### src/rtl/ibex_rf_wb_arbiter_pkg.sv
// Shared register-address definitions for the register-file write-back arbiter
// and its pending-load FIFO.
package ibex_rf_wb_arbiter_pkg;

  localparam int unsigned RegAddrW = 5;

  typedef logic [RegAddrW-1:0] reg_addr_t;

  localparam reg_addr_t RegX0 = '0;

  function automatic logic is_x0(input reg_addr_t addr);
    return addr == RegX0;
  endfunction

endpackage

### src/rtl/ibex_rf_pending_fifo.sv
// In-order FIFO of destination registers for outstanding loads; every entry and its
// valid bit are exposed so the decode stage can detect load-use hazards.
module ibex_rf_pending_fifo
  import ibex_rf_wb_arbiter_pkg::*;
#(
  parameter int unsigned Depth = 2
) (
  input  logic                    clk_i,
  input  logic                    rst_ni,
  input  logic                    push_i,
  input  reg_addr_t               push_addr_i,
  input  logic                    pop_i,
  output reg_addr_t               head_addr_o,
  output logic                    full_o,
  output logic                    empty_o,
  output logic      [Depth-1:0]   entry_valid_o,
  output reg_addr_t [Depth-1:0]   entry_addr_o
);

  localparam int unsigned PtrW = $clog2(Depth);
  localparam int unsigned CntW = PtrW + 1;
  localparam logic [PtrW-1:0] PtrOne = PtrW'(1);
  localparam logic [CntW-1:0] CntOne = CntW'(1);

  reg_addr_t [Depth-1:0] mem_q;
  logic      [PtrW-1:0]  wr_ptr_q, wr_ptr_d;
  logic      [PtrW-1:0]  rd_ptr_q, rd_ptr_d;
  logic      [CntW-1:0]  count_q, count_d;

  always_comb begin
    wr_ptr_d = push_i ? wr_ptr_q + PtrOne : wr_ptr_q;
    rd_ptr_d = pop_i  ? rd_ptr_q + PtrOne : rd_ptr_q;
    count_d  = count_q;
    if (push_i && !pop_i) begin
      count_d = count_q + CntOne;
    end else if (pop_i && !push_i) begin
      count_d = count_q - CntOne;
    end
  end

  always_ff @(posedge clk_i or negedge rst_ni) begin
    if (!rst_ni) begin
      wr_ptr_q <= '0;
      rd_ptr_q <= '0;
      count_q  <= '0;
    end else begin
      wr_ptr_q <= wr_ptr_d;
      rd_ptr_q <= rd_ptr_d;
      count_q  <= count_d;
    end
  end

  // Address storage is only meaningful under its valid bit, so it carries no reset.
  always_ff @(posedge clk_i) begin
    if (push_i) begin
      mem_q[wr_ptr_q] <= push_addr_i;
    end
  end

  for (genvar i = 0; i < Depth; i++) begin : g_valid
    logic [PtrW-1:0] offset;
    assign offset           = PtrW'(i) - rd_ptr_q;
    assign entry_valid_o[i] = {1'b0, offset} < count_q;
  end

  assign head_addr_o  = mem_q[rd_ptr_q];
  assign entry_addr_o = mem_q;
  assign full_o       = count_q == CntW'(Depth);
  assign empty_o      = count_q == '0;

endmodule

### src/rtl/ibex_rf_wb_arbiter.sv
// Arbitrates the single register-file write port between ALU results and in-order
// load responses, with a one-entry holding register for loads that lose arbitration.
module ibex_rf_wb_arbiter
  import ibex_rf_wb_arbiter_pkg::*;
#(
  parameter int unsigned DataWidth = 32,
  parameter int unsigned LoadDepth = 2
) (
  input  logic                 clk_i,
  input  logic                 rst_ni,
  input  logic                 ex_we_i,
  input  logic [RegAddrW-1:0]  ex_waddr_i,
  input  logic [DataWidth-1:0] ex_wdata_i,
  output logic                 ex_ready_o,
  input  logic                 lsu_req_i,
  input  logic [RegAddrW-1:0]  lsu_req_waddr_i,
  output logic                 lsu_req_ready_o,
  input  logic                 lsu_rvalid_i,
  input  logic [DataWidth-1:0] lsu_rdata_i,
  input  logic                 lsu_err_i,
  input  logic [RegAddrW-1:0]  raddr_a_i,
  input  logic [RegAddrW-1:0]  raddr_b_i,
  output logic                 hazard_a_o,
  output logic                 hazard_b_o,
  output logic                 rf_we_o,
  output logic [RegAddrW-1:0]  rf_waddr_o,
  output logic [DataWidth-1:0] rf_wdata_o,
  output logic                 err_o
);

  logic                       fifo_full, fifo_empty;
  logic                       fifo_push, fifo_pop;
  reg_addr_t                  fifo_head;
  logic      [LoadDepth-1:0]  fifo_valid;
  reg_addr_t [LoadDepth-1:0]  fifo_addr;

  logic                 hold_valid_q, hold_valid_d;
  reg_addr_t            hold_addr_q, hold_addr_d;
  logic [DataWidth-1:0] hold_data_q, hold_data_d;
  logic                 err_q, err_d;

  logic                 resp_empty_err, req_full_err;
  logic                 load_wr;
  logic                 sel_valid;
  reg_addr_t            sel_addr;
  logic [DataWidth-1:0] sel_data;

  ibex_rf_pending_fifo #(
    .Depth (LoadDepth)
  ) u_pending_fifo (
    .clk_i         (clk_i),
    .rst_ni        (rst_ni),
    .push_i        (fifo_push),
    .push_addr_i   (lsu_req_waddr_i),
    .pop_i         (fifo_pop),
    .head_addr_o   (fifo_head),
    .full_o        (fifo_full),
    .empty_o       (fifo_empty),
    .entry_valid_o (fifo_valid),
    .entry_addr_o  (fifo_addr)
  );

  // A response on a full FIFO frees a slot in the same cycle.
  assign lsu_req_ready_o = !fifo_full || lsu_rvalid_i;
  assign ex_ready_o      = !hold_valid_q;

  assign resp_empty_err = lsu_rvalid_i && fifo_empty;
  assign req_full_err   = lsu_req_i && !lsu_req_ready_o;
  assign fifo_pop       = lsu_rvalid_i && !fifo_empty;
  assign fifo_push      = lsu_req_i && lsu_req_ready_o && !resp_empty_err;

  // Errored and x0 responses retire from the FIFO but never occupy the write port.
  assign load_wr = fifo_pop && !lsu_err_i && !is_x0(fifo_head);

  always_comb begin
    sel_valid    = 1'b0;
    sel_addr     = RegX0;
    sel_data     = '0;
    hold_valid_d = 1'b0;
    hold_addr_d  = hold_addr_q;
    hold_data_d  = hold_data_q;
    if (load_wr) begin
      hold_addr_d = fifo_head;
      hold_data_d = lsu_rdata_i;
    end
    if (hold_valid_q) begin
      sel_valid    = 1'b1;
      sel_addr     = hold_addr_q;
      sel_data     = hold_data_q;
      hold_valid_d = load_wr;
    end else if (ex_we_i) begin
      sel_valid    = 1'b1;
      sel_addr     = ex_waddr_i;
      sel_data     = ex_wdata_i;
      hold_valid_d = load_wr;
    end else if (load_wr) begin
      sel_valid    = 1'b1;
      sel_addr     = fifo_head;
      sel_data     = lsu_rdata_i;
    end
  end

  assign rf_we_o    = sel_valid && !is_x0(sel_addr);
  assign rf_waddr_o = sel_addr;
  assign rf_wdata_o = sel_data;

  assign err_d = err_q || resp_empty_err || req_full_err;
  assign err_o = err_q;

  always_ff @(posedge clk_i or negedge rst_ni) begin
    if (!rst_ni) begin
      hold_valid_q <= 1'b0;
      err_q        <= 1'b0;
    end else begin
      hold_valid_q <= hold_valid_d;
      err_q        <= err_d;
    end
  end

  always_ff @(posedge clk_i) begin
    hold_addr_q <= hold_addr_d;
    hold_data_q <= hold_data_d;
  end

  always_comb begin
    hazard_a_o = 1'b0;
    hazard_b_o = 1'b0;
    for (int i = 0; i < int'(LoadDepth); i++) begin
      if (fifo_valid[i] && fifo_addr[i] == raddr_a_i) hazard_a_o = 1'b1;
      if (fifo_valid[i] && fifo_addr[i] == raddr_b_i) hazard_b_o = 1'b1;
    end
    if (hold_valid_q && hold_addr_q == raddr_a_i) hazard_a_o = 1'b1;
    if (hold_valid_q && hold_addr_q == raddr_b_i) hazard_b_o = 1'b1;
    if (is_x0(raddr_a_i)) hazard_a_o = 1'b0;
    if (is_x0(raddr_b_i)) hazard_b_o = 1'b0;
  end

endmodule

### config.mk
export PLATFORM = asap7
export DESIGN_NAME = ibex_rf_wb_arbiter
export DESIGN_NICKNAME = d
export VERILOG_FILES = /design/src/rtl/ibex_rf_wb_arbiter_pkg.sv /design/src/rtl/ibex_rf_pending_fifo.sv /design/src/rtl/ibex_rf_wb_arbiter.sv
export SDC_FILE = /design/constraint.sdc
export NUM_CORES = 1
export LEC_CHECK = 0
export ABC_AREA = 1
export BUFFER_PORTS_ARGS = -buffer_cell BUFx4_ASAP7_75t_R
export CAP_MARGIN = 20
export CORE_MARGIN = 1
export CORE_UTILIZATION = 40
export CORNER = BC
export CTS_CLUSTER_DIAMETER = 5
export DETAILED_ROUTE_END_ITERATION = 10
export PLACE_DENSITY = 0.65
export SLEW_MARGIN = 20
export SYNTH_ARGS = -nofsm -noshare
export SYNTH_HDL_FRONTEND = slang
export SYNTH_SLANG_ARGS = --single-unit
### constraint.sdc
# times in ps, capacitances in fF
create_clock -name clk_i -period 230 [get_ports clk_i]
set_clock_uncertainty 10 [all_clocks]
set_input_delay 11.5 -clock clk_i [delete_from_list [all_inputs] [get_ports clk_i]]
set_output_delay 11.5 -clock clk_i [all_outputs]
set_load 2 [all_outputs]
==> results.txt, run 1 <==
----------------------------------------------------
[Outcome]
  Outcome ... finished, violations left
  Failing checks ... negative setup slack

[Clock tree]
  H-tree levels ... 2
  Buffer levels on the longest clock path ... 2
  Clock tree from TritonCTS ... built
  Root buffer selected by CTS ... BUFx4
  CTS clk-pin slew, worst paths ... 22 ps
  Number of buffers inserted during clock tree synthesis ... 5
  Sinks on the clock net ... 53
  Clk Latency, worst-skew pair ... 45 ps

[Yosys]
  Area fraction of the dominant cell type after synthesis ... 0.244
  Biggest area consumer among synthesized cells ... DFFHQNx1
  Flip-flop cell with the highest count after synthesis ... DFFHQNx1
  Warnings, synthesis ... 1
  Mapped cell area ... 56.1 µm²
  Flip-flop and latch count after synthesis ... 53
  Mean instance size in the synthesized netlist ... 0.123 µm²
  Share of synthesized registers carrying an async set or reset ... 0.113
  Most area-consuming cells after synthesis ... DFFHQNx1 24%, OAI21x1 15%, NOR2x1 10%
  Instance count of the mapped netlist ... 458
  Distinct cell type count of the synthesized netlist ... 26
  Post-synthesis sequential area ratio ... 0.285

[Layout]
  Most frequent standard cell in the layout excluding fill and tap cells ... BUFx2
  Most used cells in the layout excluding fill and tap cells ... 119 x BUFx2, 113 x BUFx4, 71 x OAI21x1, 62 x NOR2x1, 48 x AO21x1
  Ratio of cells with drive above 1 in the final layout ... 0.534
  # nets final ... 840
  Number of inserted diodes ... 0
  Design Area, Final ... 87.4 µm²
  Non-filler instance count after layout ... 837
  Area overhead of the layout relative to synthesis ... 55.7%

[Place]
  Placed instance area ... 72.8 µm²
  Number of port buffers ... 132
  Number of instances in the placed design ... 681
  Routability-driven placement congestion ratio ... 0.555
  HPWL Detailed ... 1.00 mm

[Route]
  Routed wire length ... 1.41 mm
  Detailed router's first-iteration violation count ... 81
  Routed wirelength normalized by instance count ... 1.68 µm
  Post-detailed-route via-to-cell ratio ... 6.05
  Drt first pass iters ... 3
  Drt drc ... 0
  Antenna-violating nets left ... 0
  Detailed-route via count ... 5,063

[Die]
  Die boundary width ... 13.8 µm
  Initial core utilization ... 0.411
  Overall die height ... 13.8 µm
  Die Outline Area ... 192 µm²
  Number of primary I/O pins ... 133
  Standard cell core area ... 137 µm²
  Core Rows ... 43

[STA]
  Maximum frequency from static timing analysis ... 3.63 GHz
  Max-slew headroom ... 0.698
  Crit share post-route ... 1.20
  Final TNS setup ... -1545 ps
  Final setup violation count ... 53
  Final worst-path setup slack ... -45.3 ps
  Max Transition Viols Final ... 0
  Setup repair after global routing missed its margin ... true
  Slew at the pin closest to its max-slew limit ... 96.6 ps
  Total count of hold-check failures in the final report ... 0
  Minimum period implied by the final worst setup slack ... 275 ps

[Critical path]
  Maximum net fanout on the critical path ... 8
  Kind of cell adding the most delay to the critical path ... buffers and inverters
  Worst Path Required ... 209 ps
  Library cell contributing the largest single delay on the critical path ... DFFASRHQNx1
  Data arrival at the endpoint of the critical path ... 254 ps
  Buf+Inv Stages, Crit Path ... 4
  Capturing element type of the critical path ... output port
  Kind of start point of the critical path ... flip-flop
  Ordered cell list for the critical path ... BUFx6f -> NOR2x1 -> AO21x1 -> NOR2x1 -> AOI21x1 -> BUFx6f -> BUFx4f -> AOI21x1 -> OAI21x1 -> BUFx4
  Critical Setup Path Class ... reg2out
  Delay of the slowest critical-path stage ... 56 ps

[Power and ir drop]
  Sw frac ... 0.358
  Clock network power share ... 0.095
  Sequential fraction of design power ... 0.312
  Net switching power ... 0.000907 W
  Internal Power ... 0.00163 W
  Total power density per cell area ... 29,000 nW/µm²
  Logic pwr share ... 0.592
  Leak ... 55.9 nW
  Peak supply drop ... 9.86 mV

[GRT]
  Tot GR Track Use ... 0.0908
  GR Overflow Total ... 0
  Vias in the first global route ... 5,047
  Largest net degree at the start of global routing ... 38
  Wire length of the first global-routing pass ... 2.31 mm

[Min path]
  Path type of the worst min-delay path ... in2reg

[Job]
  Max-cap check violation count ... 0

----------------------------------------------------
==> worst min-delay path, stage by stage <==
cell and delay [ps]:
BUFx2 10, BUFx4 17, INVx1 8, NOR2x1 9
AO21x1 13
==> cells by family after synthesis <==
| logic type | count (synthesis) | share of synthesized area |
|---|---|---|
| compound gates | 174 | 0.338 |
| xor+xnor | 28 | 0.0800 |
| buf+inv | 62 | 0.0737 |
| flops | 53 | 0.285 |
| other cells | 1 | 0.000779 |
| simple gates | 140 | 0.223 |
==> synthesized netlist by cell type (2+ instances only) <==
master       instances
OA21x2               7
NOR2x1              65
AND3x1               3
AOI21x1             44
XNOR2x2             10
XOR2x2              18
OR4x1                3
BUFx2               20
BUFx6f               6
AO21x1              48
OR2x2               32
OAI21x1             71
DFFASRHQNx1          6
AND2x2               3
DFFHQNx1            47
AND4x1               5
BUFx3                5
NAND2x1             26
INVx1               30
AOI22x1              2
NAND3x1              2
==> per-stage QoR <==
stage	setup slack, ps	power, W	hold WS [ps]	utilization
after CTS	-46.4	0.00245	0.214	0.622
final	-45.3	0.00254	0.868	0.640
after global placement	0.700	0.00206	5.13	0.533
after global routing	-55.3	0.00263	0.796	0.640
after detailed placement	-1.44	0.00207	5.38	0.533
after floorplan	8.95	0.00174	-15.4	-
==> layer usage <==
metal  routed length [µm]  GRT usage  vias up
M3                    695      0.184      243
M5                     72     0.0323        0
M6                      0          0        0
M2                    546      0.203     2649
M1                      -          -     2091
M7                      0          0        -
M4                     96     0.0214       80
==> final timing paths <==
path / startpoint / to / slack [ps] / cells past startpoint
min in group asynchronous: rst_ni / err_o / 11 / 6
worst max register to register: u_pending_fifo.rd_ptr_q / hold_addr_q[4] / -15 / 12
max in group asynchronous: rst_ni / hold_valid_q / 184 / 6
worst min-delay path: lsu_req_waddr_i[1] / u_pending_fifo.entry_addr_o[6] / 0.9 / 5
worst min register to register: hold_data_q[0] / hold_data_q[0] / 39 / 2
worst max-delay path: u_pending_fifo.rd_ptr_q / rf_wdata_o[24] / -45 / 10
==> final cells by class <==
type                    count  area [µm²]
clock inverters             1      0.0729
repair buffers            311        29.7
well taps                  86        2.51
tie cells                   6       0.262
flip-flops and latches     53        16.0
multi-input cells         342        36.5
clock buffers               7        1.06
inverters                  31        1.41
fillers                   710        49.3
==> registers in the layout, indices dropped and copies added, names as in the netlist <==
register                     flops
u_pending_fifo.rd_ptr_q          1
u_pending_fifo.entry_addr_o     10
hold_data_q                     32
hold_addr_q                      5
err_o                            1
hold_valid_q                     1
u_pending_fifo.wr_ptr_q          1
u_pending_fifo.count_q           2
==> power groups by stage <==
stage               sequential (W)  combinational (W)  clock (W)
detailed placement        0.000805            0.00127          0
floorplan                 0.000794           0.000943          0
global route              0.000803            0.00157   0.000255
CTS                       0.000790            0.00142   0.000247
global placement          0.000804            0.00126          0
finish                    0.000792            0.00150   0.000242
==> what timing repair did <==
item | 4_1_cts | 5_1_grt
gates resized for setup | 40 | 29
gates cloned | 4 | 2
pin swaps | 13 | 12
setup buffers | 13 | 15
setup endpoints to repair | 40 | 74
hold buffers | 119 | 0
endpoints found under the hold margin | 52 | 0
Note: power is estimated with default switching activity, not from simulation.
==> inputs of run 2 (changes only) <==
--- a/config.mk
+++ b/config.mk
@@ -8,12 +8,14 @@
 export ABC_AREA = 1
 export BUFFER_PORTS_ARGS = -buffer_cell BUFx4_ASAP7_75t_R
 export CAP_MARGIN = 20
+export CELL_PAD_IN_SITES_DETAIL_PLACEMENT = 2
+export CELL_PAD_IN_SITES_GLOBAL_PLACEMENT = 2
 export CORE_MARGIN = 1
-export CORE_UTILIZATION = 40
+export CORE_UTILIZATION = 33
 export CORNER = BC
 export CTS_CLUSTER_DIAMETER = 5
 export DETAILED_ROUTE_END_ITERATION = 10
-export PLACE_DENSITY = 0.65
+export PLACE_DENSITY_LB_ADDON = 0.1
 export SLEW_MARGIN = 20
 export SYNTH_ARGS = -nofsm -noshare
 export SYNTH_HDL_FRONTEND = slang
==> results.txt, run 2 (synthesis results as in run 1) <==
----------------------------------------------------
[Die]
  Die boundary width ... 15.0 µm (+8.6%)
  Overall die height ... 15.0 µm (+8.6%)
  Initial core utilization ... 0.333 (-0.0779)
  Standard cell core area ... 169 µm² (+23%)
  Core Rows ... 48 (+12%)
  Die Outline Area ... 226 µm² (+18%)
  Number of primary I/O pins ... 133 (unchanged)

[STA]
  Crit share post-route ... 1.22 (+0.0227)
  Maximum frequency from static timing analysis ... 3.57 GHz (-1.9%)
  Max-slew headroom ... 0.748 (+0.0494)
  Final setup violation count ... 72 (+36%)
  Max Transition Viols Final ... 0 (unchanged)
  Slew at the pin closest to its max-slew limit ... 80.7 ps (-15.8 ps)
  Final TNS setup ... -2022 ps (-477 ps)
  Final worst-path setup slack ... -50.5 ps (-5.21 ps)
  Setup repair after global routing missed its margin ... true
  Total count of hold-check failures in the final report ... 0 (unchanged)
  Minimum period implied by the final worst setup slack ... 280 ps (+5.21 ps)

[Clock tree]
  Sinks on the clock net ... 53 (unchanged)
  CTS clk-pin slew, worst paths ... 23 ps (about the same)
  Clock tree from TritonCTS ... built
  H-tree levels ... 2 (unchanged)
  Clk Latency, worst-skew pair ... 46 ps (about the same)
  Number of buffers inserted during clock tree synthesis ... 5 (unchanged)
  Root buffer selected by CTS ... BUFx4
  Buffer levels on the longest clock path ... 2 (unchanged)

[Outcome]
  Outcome ... finished, violations left
  Failing checks ... negative setup slack

[GRT]
  GR Overflow Total ... 0 (unchanged)
  Wire length of the first global-routing pass ... 2.90 mm (+26%)
  Tot GR Track Use ... 0.101 (+0.00990)
  Largest net degree at the start of global routing ... 46 (+21%)
  Vias in the first global route ... 5,647 (+12%)

[Min path]
  Path type of the worst min-delay path ... in2reg

[Layout]
  Most frequent standard cell in the layout excluding fill and tap cells ... BUFx2
  Ratio of cells with drive above 1 in the final layout ... 0.538 (+0.00420)
  Design Area, Final ... 89.9 µm² (+2.8%)
  Area overhead of the layout relative to synthesis ... 60.1%
  # nets final ... 849 (+1.1%)
  Register with the most flip-flops ... hold_data_q
  Number of flip-flops under the largest register name ... 32 (unchanged)
  Non-filler instance count after layout ... 856 (+2.3%)
  Most used cells in the layout excluding fill and tap cells ... 122 x BUFx2, 99 x BUFx4, 71 x OAI21x1, 62 x NOR2x1, 48 x AO21x1
  Number of inserted diodes ... 0 (unchanged)

[Route]
  Routed wire length ... 1.89 mm (+34%)
  Antenna-violating nets left ... 0 (unchanged)
  Routed wirelength normalized by instance count ... 2.20 µm (+31%)
  Drt drc ... 0 (unchanged)
  Detailed-route via count ... 5,297 (+4.6%)
  Detailed router's first-iteration violation count ... 118 (+46%)
  Drt first pass iters ... 3 (unchanged)
  Post-detailed-route via-to-cell ratio ... 6.19 (+2.3%)

[Power and ir drop]
  Leak ... 58.5 nW (+4.7%)
  Total power density per cell area ... 29,200 nW/µm² (+0.67%)
  Pwr Total ... 0.00262 W (+3.5%)
  Peak supply drop ... 7.54 mV (-24%)

[Critical path]
  Kind of cell adding the most delay to the critical path ... buffers and inverters
  Kind of start point of the critical path ... flip-flop
  Library cell contributing the largest single delay on the critical path ... DFFASRHQNx1
  Maximum net fanout on the critical path ... 8 (unchanged)
  Ordered cell list for the critical path ... BUFx6f -> NAND2x2 -> NAND2x2 -> NAND2x1 -> NOR2x1 -> AOI21x1 -> BUFx6f -> BUFx12f -> AOI21x1 -> OAI21x1 -> BUFx4f
  Buf+Inv Stages, Crit Path ... 4 (unchanged)
  Critical Setup Path Class ... reg2out
  Delay of the slowest critical-path stage ... 55 ps (about the same)
  Data arrival at the endpoint of the critical path ... 259 ps (+5 ps)
  Worst Path Required ... 209 ps (about the same)
  Capturing element type of the critical path ... output port

[Job]
  Max-cap check violation count ... 0 (unchanged)

[Place]
  Number of port buffers ... 132 (unchanged)
  HPWL Detailed ... 1.20 mm (+19%)
  Routability-driven placement congestion ratio ... 0.543 (-2.1%)
  Placement-stage worst setup slack ... -5.26 ps (-3.82 ps)
  Placed instance area ... 73.2 µm² (+0.52%)
  Number of instances in the placed design ... 692 (+1.6%)

----------------------------------------------------
==> run 2: where the power goes <==
| group | internal, W | switching [W] | leakage, nW | total, W |
|---|---|---|---|---|
| registers | 0.000648 | 0.000152 | 7.96 | 0.000800 |
| logic | 0.000924 | 0.000691 | 49.9 | 0.00161 |
| clock network | 0.0000899 | 0.000120 | 0.701 | 0.000210 |
| total | 0.00166 | 0.000963 | 58.5 | 0.00262 |
==> run 2: worst paths after layout <==
check                                   startpoint                         to  slack (ps)  cells past startpoint
min                                   lsu_rvalid_i  u_pending_fifo.count_q[1]           3                      5
max                        u_pending_fifo.rd_ptr_q             rf_wdata_o[30]         -50                     11
min in group asynchronous                   rst_ni    u_pending_fifo.wr_ptr_q          12                      6
max reg2reg                u_pending_fifo.rd_ptr_q            hold_data_q[21]         -24                     12
min reg2reg                        hold_data_q[27]            hold_data_q[27]          39                      2
max in group asynchronous                   rst_ni  u_pending_fifo.count_q[0]         184                      6
==> run 2: worst reg2reg max path, stage by stage (launching register included) <==
cell	delay, ps
DFFASRHQNx1	54
BUFx6f	21
NOR2x1	11
AO21x1	20
NOR2x1	12
AOI21x1	13
BUFx6f	23
BUFx12f	19
BUFx6f	12
BUFx4	20
BUFx3	14
NOR2x1	7
AO21x1	12
==> run 2: layer usage <==
| metal | up-vias | wire, µm | global-route usage |
|---|---|---|---|
| M7 | - | 0 | 0 |
| M6 | 0 | 0 | 0 |
| M5 | 0 | 85 | 0.0353 |
| M4 | 89 | 97 | 0.0212 |
| M3 | 235 | 1010 | 0.225 |
| M2 | 2864 | 690 | 0.203 |
| M1 | 2109 | - | - |
==> run 2: metrics by stage <==
step	utilization	hold WS (ps)
5_1_grt	0.533	1.41
6_report	0.533	2.68
4_1_cts	0.522	1.06
3_3_place_gp	0.434	5.84
3_5_place_dp	0.434	5.62
2_1_floorplan	-	-15.4
==> run 2: area by class of cell <==
type                            instances  area (µm²)
Fill cell                            1218        78.8
Multi-Input combinational cell        342        36.4
Timing Repair Buffer                  320        32.1
Sequential cell                        53        16.0
Tap cell                               96        2.80
Inverter                               31        1.41
Clock buffer                            7       0.816
Tie cell                                6       0.262
Clock inverter                          1      0.0729
==> run 2: timing repair <==
action / in CTS / in global routing
setup buffers: 22 / 14
hold buffers: 121 / 0
endpoints found under the hold margin: 52 / 0
gates resized for setup: 86 / 24
endpoints found under the setup margin: 45 / 80
pin swaps: 20 / 10
cloned: 4 / 2
==> inputs of run 3 (changes only) <==
--- a/config.mk
+++ b/config.mk
@@ -15,7 +15,7 @@
 export CORNER = BC
 export CTS_CLUSTER_DIAMETER = 5
 export DETAILED_ROUTE_END_ITERATION = 10
-export PLACE_DENSITY_LB_ADDON = 0.1
+export PLACE_DENSITY = 0.87
 export SLEW_MARGIN = 20
 export SYNTH_ARGS = -nofsm -noshare
 export SYNTH_HDL_FRONTEND = slang
==> results.txt, run 3 (synthesis results as in run 1) <==
----------------------------------------------------
[Outcome]
  Outcome ... finished, violations left
  Failing checks ... negative setup slack

[Layout]
  Ratio of cells with drive above 1 in the final layout ... 0.550 (+0.0114)
  Most used cells in the layout excluding fill and tap cells ... 117 x BUFx2, 99 x BUFx4, 71 x OAI21x1, 53 x NOR2x1
  Area overhead of the layout relative to synthesis ... 59.8%
  Non-filler instance count after layout ... 853 (-0.35%)
  Final core utilization ... 0.532 (-0.000951)
  Most frequent standard cell in the layout excluding fill and tap cells ... BUFx2
  Register with the most flip-flops ... hold_data_q
  Number of flip-flops under the largest register name ... 32 (unchanged)
  Number of inserted diodes ... 0 (unchanged)
  # nets final ... 846 (-0.35%)

[Die]
  Die Outline Area ... 226 µm² (unchanged)
  Standard cell core area ... 169 µm² (unchanged)
  Number of primary I/O pins ... 133 (unchanged)
  Core Rows ... 48 (unchanged)
  Overall die height ... 15.0 µm (unchanged)
  Initial core utilization ... 0.333 (unchanged)
  Die boundary width ... 15.0 µm (unchanged)

[Clock tree]
  Number of buffers inserted during clock tree synthesis ... 5 (unchanged)
  Sinks on the clock net ... 53 (unchanged)
  Clock tree from TritonCTS ... built
  CTS clk-pin slew, worst paths ... 23 ps (about the same)
  Clk Latency, worst-skew pair ... 46 ps (about the same)
  Root buffer selected by CTS ... BUFx4
  Buffer levels on the longest clock path ... 2 (unchanged)
  H-tree levels ... 2 (unchanged)

[Power and ir drop]
  Peak supply drop ... 6.32 mV (-16%)
  Leak ... 58.2 nW (-0.51%)
  Total power density per cell area ... 29,600 nW/µm² (+1.3%)

[STA]
  Final worst-path setup slack ... -50.8 ps (-0.308 ps)
  Maximum frequency from static timing analysis ... 3.56 GHz (-0.11%)
  Worst hold margin ... 1.03 ps (-1.66 ps)
  Minimum period implied by the final worst setup slack ... 281 ps (+0.308 ps)
  Final TNS setup ... -2015 ps (+7.16 ps)
  Total count of hold-check failures in the final report ... 0 (unchanged)
  Slew at the pin closest to its max-slew limit ... 84.7 ps (+3.92 ps)
  Final setup violation count ... 69 (-4.2%)
  Crit share post-route ... 1.22 (+0.00134)
  Max Transition Viols Final ... 0 (unchanged)
  Max-slew headroom ... 0.735 (-0.0123)
  Setup repair after global routing missed its margin ... true

[Critical path]
  Maximum net fanout on the critical path ... 6 (-2)
  Ordered cell list for the critical path ... BUFx3 -> NOR2x2 -> NOR2x1 -> NAND2x1 -> NOR2x1 -> AOI21x1 -> BUFx6f -> BUFx12f -> AOI21x1 -> OAI21x1 -> BUFx4f
  Data arrival at the endpoint of the critical path ... 259 ps (about the same)
  Worst setup path startpoint ... u_pending_fifo.rd_ptr_q
  Startpoint of the worst register-to-register path ... u_pending_fifo.rd_ptr_q
  Kind of start point of the critical path ... flip-flop
  Capturing element type of the critical path ... output port
  Worst Path Required ... 209 ps (about the same)
  Delay of the slowest critical-path stage ... 54 ps (about the same)
  Library cell contributing the largest single delay on the critical path ... DFFASRHQNx1
  Setup slack of the most critical reg-to-reg path ... -27 ps (-3 ps)
  Critical Setup Path Class ... reg2out

[Route]
  Routed wire length ... 2.17 mm (+15%)
  Detailed-route via count ... 5,366 (+1.3%)
  Routed wirelength normalized by instance count ... 2.54 µm (+15%)
  Drt first pass iters ... 3 (unchanged)
  Antenna-violating nets left ... 0 (unchanged)
  Post-detailed-route via-to-cell ratio ... 6.29 (+1.7%)
  Drt drc ... 0 (unchanged)
  Detailed router's first-iteration violation count ... 61 (-48%)

[GRT]
  Vias in the first global route ... 5,592 (-0.97%)
  Largest net degree at the start of global routing ... 69 (+50%)
  Tot GR Track Use ... 0.112 (+0.0115)
  GR Overflow Total ... 0 (unchanged)
  Wire length of the first global-routing pass ... 3.19 mm (+10%)

[Job]
  Max-cap check violation count ... 0 (unchanged)

[Place]
  Number of port buffers ... 132 (unchanged)
  Routability-driven placement congestion ratio ... 0.553 (+1.9%)
  Number of instances in the placed design ... 693 (+0.14%)
  HPWL Detailed ... 1.25 mm (+4.8%)

[Min path]
  Worst hold path startpoint ... lsu_req_waddr_i[4]
  Path type of the worst min-delay path ... in2reg

----------------------------------------------------
-- run 3: cell types whose count changed in the layout (fill, tap and decap cells not counted), sizes merged --
cell  previous run  this run
INV             32        33
BUF            327       323
-- run 3: path summary, 6_finish.rpt --
kind | to | depth (start not counted)
setup / recovery | rf_wdata_o[1] | 11
hold / removal | u_pending_fifo.entry_addr_o[9] | 5
setup reg to reg | hold_addr_q[0] | 12
hold reg to reg | hold_data_q[6] | 2
max in group asynchronous | hold_valid_q | 6
min in group asynchronous | u_pending_fifo.wr_ptr_q | 6
-- run 3: worst max-delay path: cells and delay by family, from the launching register on --
kind	cells	cell delay, ps
AOI/OAI and AO/OA	3	35
buffers and inverters	4	74
DFF	1	54
and+or+nand+nor	4	46
-- run 3: final cells by class --
class / instances / area (µm²)
tie: 6 / 0.262
timing repair buffer: 317 / 31.4
tap: 96 / 2.80
inverter: 31 / 1.41
clock inverter: 2 / 0.146
multi-input combinational: 342 / 36.9
fill: 1177 / 78.9
sequential: 53 / 16.0
clock buffer: 6 / 0.744
-- run 3: timing repair --
item	4_1_cts	5_1_grt
hold buffers	117	0
pin swaps	9	13
setup endpoints to repair	63	83
gates resized for setup	72	53
cloned	5	2
hold endpoints to repair	52	0
setup buffers	17	16
-- run 3: power by group --
group	switching, W	internal, W
Sequential	0.000172	0.000648
Combinational	0.000712	0.000913
Clock	0.000121	0.0000868
-- run 3: per-layer routing --
| metal | wire (µm) | track usage |
|---|---|---|
| M3 | 1210 | 0.264 |
| M2 | 771 | 0.221 |
| M5 | 70 | 0.0255 |
| M4 | 111 | 0.0247 |
| M7 | 0 | 0 |
| M6 | 0 | 0 |
-- run 3: per-stage QoR --
step	cell area [µm²]	worst slack (ps)	power, W
2_1_floorplan	56.4	8.95	0.00174
3_3_place_gp	73.0	-0.160	0.00206
3_5_place_dp	73.0	-8.58	0.00209
4_1_cts	86.3	-46.5	0.00247
5_1_grt	89.7	-62.1	0.00274
6_report	89.7	-50.8	0.00265
